**src/rtl/rv32_muldiv_sequencer.sv**
```systemverilog
// Iterative RV32 M-extension unit: shift-add multiply, restoring divide,
// and the sequencer that stalls exec while an op is in flight.
module rv32_muldiv_sequencer #(
  parameter int unsigned BITS_PER_CYCLE = 1
) (
  input  logic        clk,
  input  logic        reset,
  input  logic        start,
  input  logic [2:0]  op,
  input  logic [31:0] rs1,
  input  logic [31:0] rs2,
  input  logic        flush,
  input  logic        hold,
  output logic        stall_req,
  output logic        result_valid,
  output logic [31:0] result,
  output logic        busy
);

  localparam int unsigned STEPS = 32 / BITS_PER_CYCLE;
  localparam int unsigned CNT_W = 6;
  localparam logic [CNT_W-1:0] CNT_LOAD = CNT_W'(STEPS - 1);

  localparam logic [1:0] S_IDLE  = 2'd0;
  localparam logic [1:0] S_CALC  = 2'd1;
  localparam logic [1:0] S_FIXUP = 2'd2;
  localparam logic [1:0] S_DONE  = 2'd3;

  logic [1:0]       state, state_nxt;
  logic [CNT_W-1:0] cnt;
  logic [63:0]      acc, acc_step;
  logic [31:0]      opnd;
  logic [2:0]       op_q;
  logic             neg_lo, neg_hi;
  logic             rs1_signed, rs2_signed, neg1, neg2;
  logic [31:0]      mag1, mag2;
  logic             div_zero, div_ovf, special;
  logic [31:0]      special_val, fix_val;
  logic [63:0]      prod_fix;
  logic [31:0]      quo_fix, rem_fix;
  logic             accept, calc_en, fix_en;

  // One iteration: multiply keeps {partial sum, multiplier} in acc; divide keeps {remainder, quotient}.
  function automatic logic [63:0] mul_div_step(input logic [63:0] p, input logic [31:0] d,
                                               input logic is_div);
    logic [32:0] sum;
    logic [32:0] rr;
    if (!is_div) begin
      sum = {1'b0, p[63:32]} + (p[0] ? {1'b0, d} : 33'd0);
      mul_div_step = {sum, p[31:1]};
    end else begin
      rr = {p[63:32], p[31]};
      if (rr >= {1'b0, d}) mul_div_step = {32'(rr - {1'b0, d}), p[30:0], 1'b1};
      else                 mul_div_step = {rr[31:0], p[30:0], 1'b0};
    end
  endfunction

  // Operand magnitudes, signs and divide special cases
  always_comb begin
    rs1_signed  = (op != 3'd3) && (op != 3'd5) && (op != 3'd7);
    rs2_signed  = rs1_signed && (op != 3'd2);
    neg1        = rs1_signed & rs1[31];
    neg2        = rs2_signed & rs2[31];
    mag1        = neg1 ? -rs1 : rs1;
    mag2        = neg2 ? -rs2 : rs2;
    div_zero    = op[2] && (rs2 == 32'h0);
    div_ovf     = op[2] && !op[0] && (rs1 == 32'h8000_0000) && (rs2 == 32'hFFFF_FFFF);
    special     = div_zero | div_ovf;
    special_val = div_zero ? (op[1] ? rs1 : 32'hFFFF_FFFF)
                           : (op[1] ? 32'h0 : 32'h8000_0000);
  end

  always_comb begin
    acc_step = acc;
    for (int unsigned i = 0; i < BITS_PER_CYCLE; i++)
      acc_step = mul_div_step(acc_step, opnd, op_q[2]);
  end

  // Sign correction and word select
  always_comb begin
    prod_fix = neg_lo ? -acc : acc;
    quo_fix  = neg_lo ? -acc[31:0] : acc[31:0];
    rem_fix  = neg_hi ? -acc[63:32] : acc[63:32];
    case (op_q)
      3'd0:                fix_val = prod_fix[31:0];
      3'd1, 3'd2, 3'd3:    fix_val = prod_fix[63:32];
      3'd4, 3'd5:          fix_val = quo_fix;
      default:             fix_val = rem_fix;
    endcase
  end

  always_ff @(posedge clk or posedge reset) begin
    if (reset) state <= S_IDLE;
    else       state <= state_nxt;
  end

  always_comb begin
    state_nxt    = state;
    stall_req    = 1'b0;
    result_valid = 1'b0;
    case (state)
      S_IDLE: begin
        if (start) begin
          stall_req = 1'b1;
          state_nxt = special ? S_DONE : S_CALC;
        end
      end
      S_CALC: begin
        stall_req = 1'b1;
        if (cnt == '0) state_nxt = S_FIXUP;
      end
      S_FIXUP: begin
        stall_req = 1'b1;
        state_nxt = S_DONE;
      end
      S_DONE: begin
        result_valid = 1'b1;
        if (!hold) state_nxt = S_IDLE;
      end
      default: state_nxt = S_IDLE;
    endcase
    // A squashed instruction wins over everything, including a fresh start
    if (flush) begin
      state_nxt    = S_IDLE;
      stall_req    = 1'b0;
      result_valid = 1'b0;
    end
    if (reset) stall_req = 1'b0;
  end

  assign accept  = (state == S_IDLE) && start && !flush;
  assign calc_en = (state == S_CALC) && !flush;
  assign fix_en  = (state == S_FIXUP) && !flush;
  assign busy    = (state != S_IDLE);

  always_ff @(posedge clk or posedge reset) begin
    if (reset) begin
      cnt    <= '0;
      acc    <= '0;
      opnd   <= '0;
      op_q   <= '0;
      neg_lo <= 1'b0;
      neg_hi <= 1'b0;
      result <= '0;
    end else if (accept) begin
      op_q   <= op;
      opnd   <= op[2] ? mag2 : mag1;
      acc    <= op[2] ? {32'h0, mag1} : {32'h0, mag2};
      neg_lo <= neg1 ^ neg2;
      neg_hi <= neg1;
      cnt    <= CNT_LOAD;
      if (special) result <= special_val;
    end else if (calc_en) begin
      acc <= acc_step;
      cnt <= cnt - CNT_W'(1);
    end else if (fix_en) begin
      result <= fix_val;
    end
  end

endmodule

```
**config.mk**
```make
export PLATFORM = ihp-sg13g2
export DESIGN_NAME = rv32_muldiv_sequencer
export DESIGN_NICKNAME = d
export VERILOG_FILES = /design/src/rtl/rv32_muldiv_sequencer.sv
export SDC_FILE = /design/constraint.sdc
export NUM_CORES = 1
export LEC_CHECK = 0
export BUFFER_PORTS_ARGS = -buffer_cell sg13g2_buf_2
export CORE_AREA = 18 18 368 301
export DETAILED_ROUTE_END_ITERATION = 12
export DIE_AREA = 0 0 386 319
export PLACE_DENSITY = 0.5
export SYNTH_ARGS = -nofsm -noshare
export SYNTH_HDL_FRONTEND = slang
export SYNTH_SLANG_ARGS = --single-unit
export TNS_END_PERCENT = 5
```
**constraint.sdc**
```tcl
create_clock -name clk -period 2.8 [get_ports clk]
set_input_delay 0.14 -clock clk [delete_from_list [all_inputs] [get_ports clk]]
set_output_delay 0.14 -clock clk [all_outputs]
set_load 0.02 [all_outputs]
```
==> impl_metrics.ini <==
[grt]
grt_pass1_wl_um = 138600
grt_pass1_vias = 18481
grtUsageTotal_pct = 9.824
antenna_found_initial = 0
grt_start_max_net_pins = 17
grt-ovfl-total = 0

[sta]
timing.final.ws_setup_ps = -298.2
hold_viol = 0
period_minus_slack_ps = 3098
worst_slew_pin_slew_ps = 868.7
rsz0062_at_grt = yes
relSlewSlack_pct = 65.36
period_share_pct = 110.7
fin_skew_ps = 9.675
hold_ws_ps = 80.13
drv_fanout = 1
fmax_mhz = 322.8
drv_slew = 0
setup_viol = 35

[cells_and_area]
multi_input_area_mm2 = 0.01921
final_nets = 2906
drive_gt1_share_pct = 10.30
ff_latch_area_mm2 = 0.006916
fillCellCount = 6534
syn2layout_area_growth_pct = 18.08

[setup_path]
r2r_end = acc[50]
start_kind = flop
critical_path.endpoint = acc[50]
required_ps = 2980
r2r-start = acc[40]
path_max_fanout = 5
crit_arrival_ps = 3280
setup.worst_path.start = acc[40]
crit_path_end_kind = flop
path_class = reg2reg
r2r_slack_ps = -300
reg2regPathDepth = 21

[power]
p_int_mw = 9.399
p_clk_share_pct = 22.5
power_density_mw_per_mm2 = 456.4
combPwrFrac_pct = 50.3
ir_drop_uv = 23480
p_leak_nw = 4129
switching_power_mw = 6.263
power_switching_share_pct = 39.98
power_frac_seq_pct = 27.2

[drt]
postRouteAntennaNets = 0
via_per_inst = 6.606
highest_layer = Metal5
metal3_wirelength_um = 44340
drt_wl_total_um = 94630
wl_per_cell_um = 33.25
drt_iter0_drc = 1581
post-route-drc-count = 0
wl_metal2_um = 44490
dr_wl_metal4_um = 5567
first_pass_iters = 5
vias = 18800

[die]
die_w_um = 386
tapCellCount = 0
start_util_pct = 29.74
rows = 74
design.core.area_mm2 = 0.09775
die_h_um = 319
ios = 107
die_area_mm2 = 0.1231

[status]
violations = max-fanout violations, negative setup slack
outcome = complete, but fails checks

[synth]
synth_top_area_share_pct = 23.77
synth.most_common_cell = nand2_1
ys_warn_count = 1
ys.flop_type = dfrbpq_1
synth_nets = 2522
synth_largest_area_cell = dfrbpq_1
synth_common_cells = nand2_1 (306), o21ai_1 (288), buf_1 (256)
ys_top_cells_by_area = dfrbpq_1 (24%), xnor2_1 (10%), o21ai_1 (9.0%)
synthCells = 2450
synth.avg_cell_area_um2 = 11.86
syn_area_mm2 = 0.02907
ys_ff_latch = 141
yosys.cell_types.count = 36
ys_seq_area_share_pct = 23.77

[run]
maxCapViolCount = 0

[placed_design]
place_ws_ps = -248.1
gp_congestion = 0.5021
dp_hpwl_um = 77770
place.port_buffers = 106

[clock_network]
clock_path_buffers = 3
cts_made_buffers = 49
cts_tree = done
cts.sinks = 141
clk_latency_ps = 310
h-tree-depth = 5
cts_root_buf = buf_16
clkTransAtPathRegs_ps = 20

[min_path]
holdCritPathClass = in2reg
[power groups by stage]
stage | sequential (mW) | combinational (mW) | clock (mW)
2_1_floorplan | 3.98 | 5.03 | 0
3_3_place_gp | 4.25 | 7.13 | 0
3_5_place_dp | 4.26 | 7.16 | 0
4_1_cts | 4.25 | 7.52 | 3.54
5_1_grt | 4.34 | 8.56 | 3.65
6_report | 4.26 | 7.88 | 3.52
[worst max-delay path: stages, from the launching register on]
cell	delay, ps
dfrbpq_2	200
nand2b_1	90
and4_2	220
nand4_1	180
and4_1	140
a22oi_1	200
a21oi_2	70
nor4_2	190
buf_2	130
buf_1	90
nand2_2	50
nand3_1	70
nand2_2	80
a221oi_1	250
or4_1	150
nand4_1	170
buf_8	140
buf_8	80
buf_1	80
a221oi_1	160
xnor2_1	130
o21ai_1	70
[stage by stage]
stage	power [mW]	cell area, um2	std cells	setup TNS (ps)	util (%)
6_report	15.67	34320	2846	-7597	35.11
5_1_grt	16.56	34320	2845	-12760	35.11
4_1_cts	15.30	34050	2835	-936.2	34.84
3_5_place_dp	11.43	31120	2711	-7542	31.83
3_3_place_gp	11.38	31120	2711	-4552	31.83
2_1_floorplan	9.004	29070	2450	0	-
[registers in the layout, summed over array words and instances, names as in the netlist]
| signal | flops |
|---|---|
| neg_hi | 1 |
| state | 2 |
| acc | 64 |
| op_q | 3 |
| opnd | 32 |
| cnt | 6 |
| neg_lo | 1 |
| result | 32 |
[worst min-delay path by stage]
stage,from,endpoint,depth (start not counted)
2_1_floorplan,op[0],op_q[0],2
3_3_place_gp,result[27],result[27],2
3_5_place_dp,result[15],result[15],2
4_1_cts,op[0],op_q[0],3
5_1_grt,op[0],op_q[0],3
6_report,op[0],op_q[0],3
[what timing repair did]
action                     4_1_cts  5_1_grt
gates cloned                     0        0
gates resized for setup         30       37
hold buffers                     1        0
hold endpoints to repair         2        0
setup endpoints to repair       55       65
pin swaps                       38       55
setup buffers                   63       15
[routing by layer]
metal   up-vias  GRT usage [%]
Metal1     9173              -
Metal5        -        0.05799
Metal2     8845          22.50
Metal4       20         0.3156
Metal3      762          16.92
[placed cells by master, fill, tap and decap left out, drive strengths merged, types with 12 or more instances in the layout]
master,synthesis,routed
buf,324,705
nand2,307,307
o21ai,288,288
nor2,224,224
a21oi,205,205
xnor2,202,202
dfrbpq,141,141
inv,87,100
a22oi,85,85
nand2b,76,76
a221oi,70,70
nor3,57,57
nand3,54,54
nor2b,45,45
and2,44,44
xor2,40,40
or2,33,33
mux2,31,31
nand4,28,28
nor4,25,25
a21o,24,24
or3,16,16
or4,15,15
and4,12,12
[cells by family after synthesis]
kind of cell | share of synthesized area (%)
AOI/OAI and AO/OA | 23.16
xor gates and xnor gates | 12.09
buffers and inverters | 11.04
DFF | 23.77
muxes | 1.935
and+or+nand+nor | 28.01
[final cells by class]
class / instances / share of cell area, %
flip-flops and latches: 141 / 20.15
clock buffers: 49 / 6.476
repair buffers: 657 / 15.81
multi-input cells: 1898 / 55.95
inverters: 87 / 1.385
clock inverters: 13 / 0.2062
diodes: 1 / 0.01586
No activity file was read; power rests on OpenSTA's default activity.
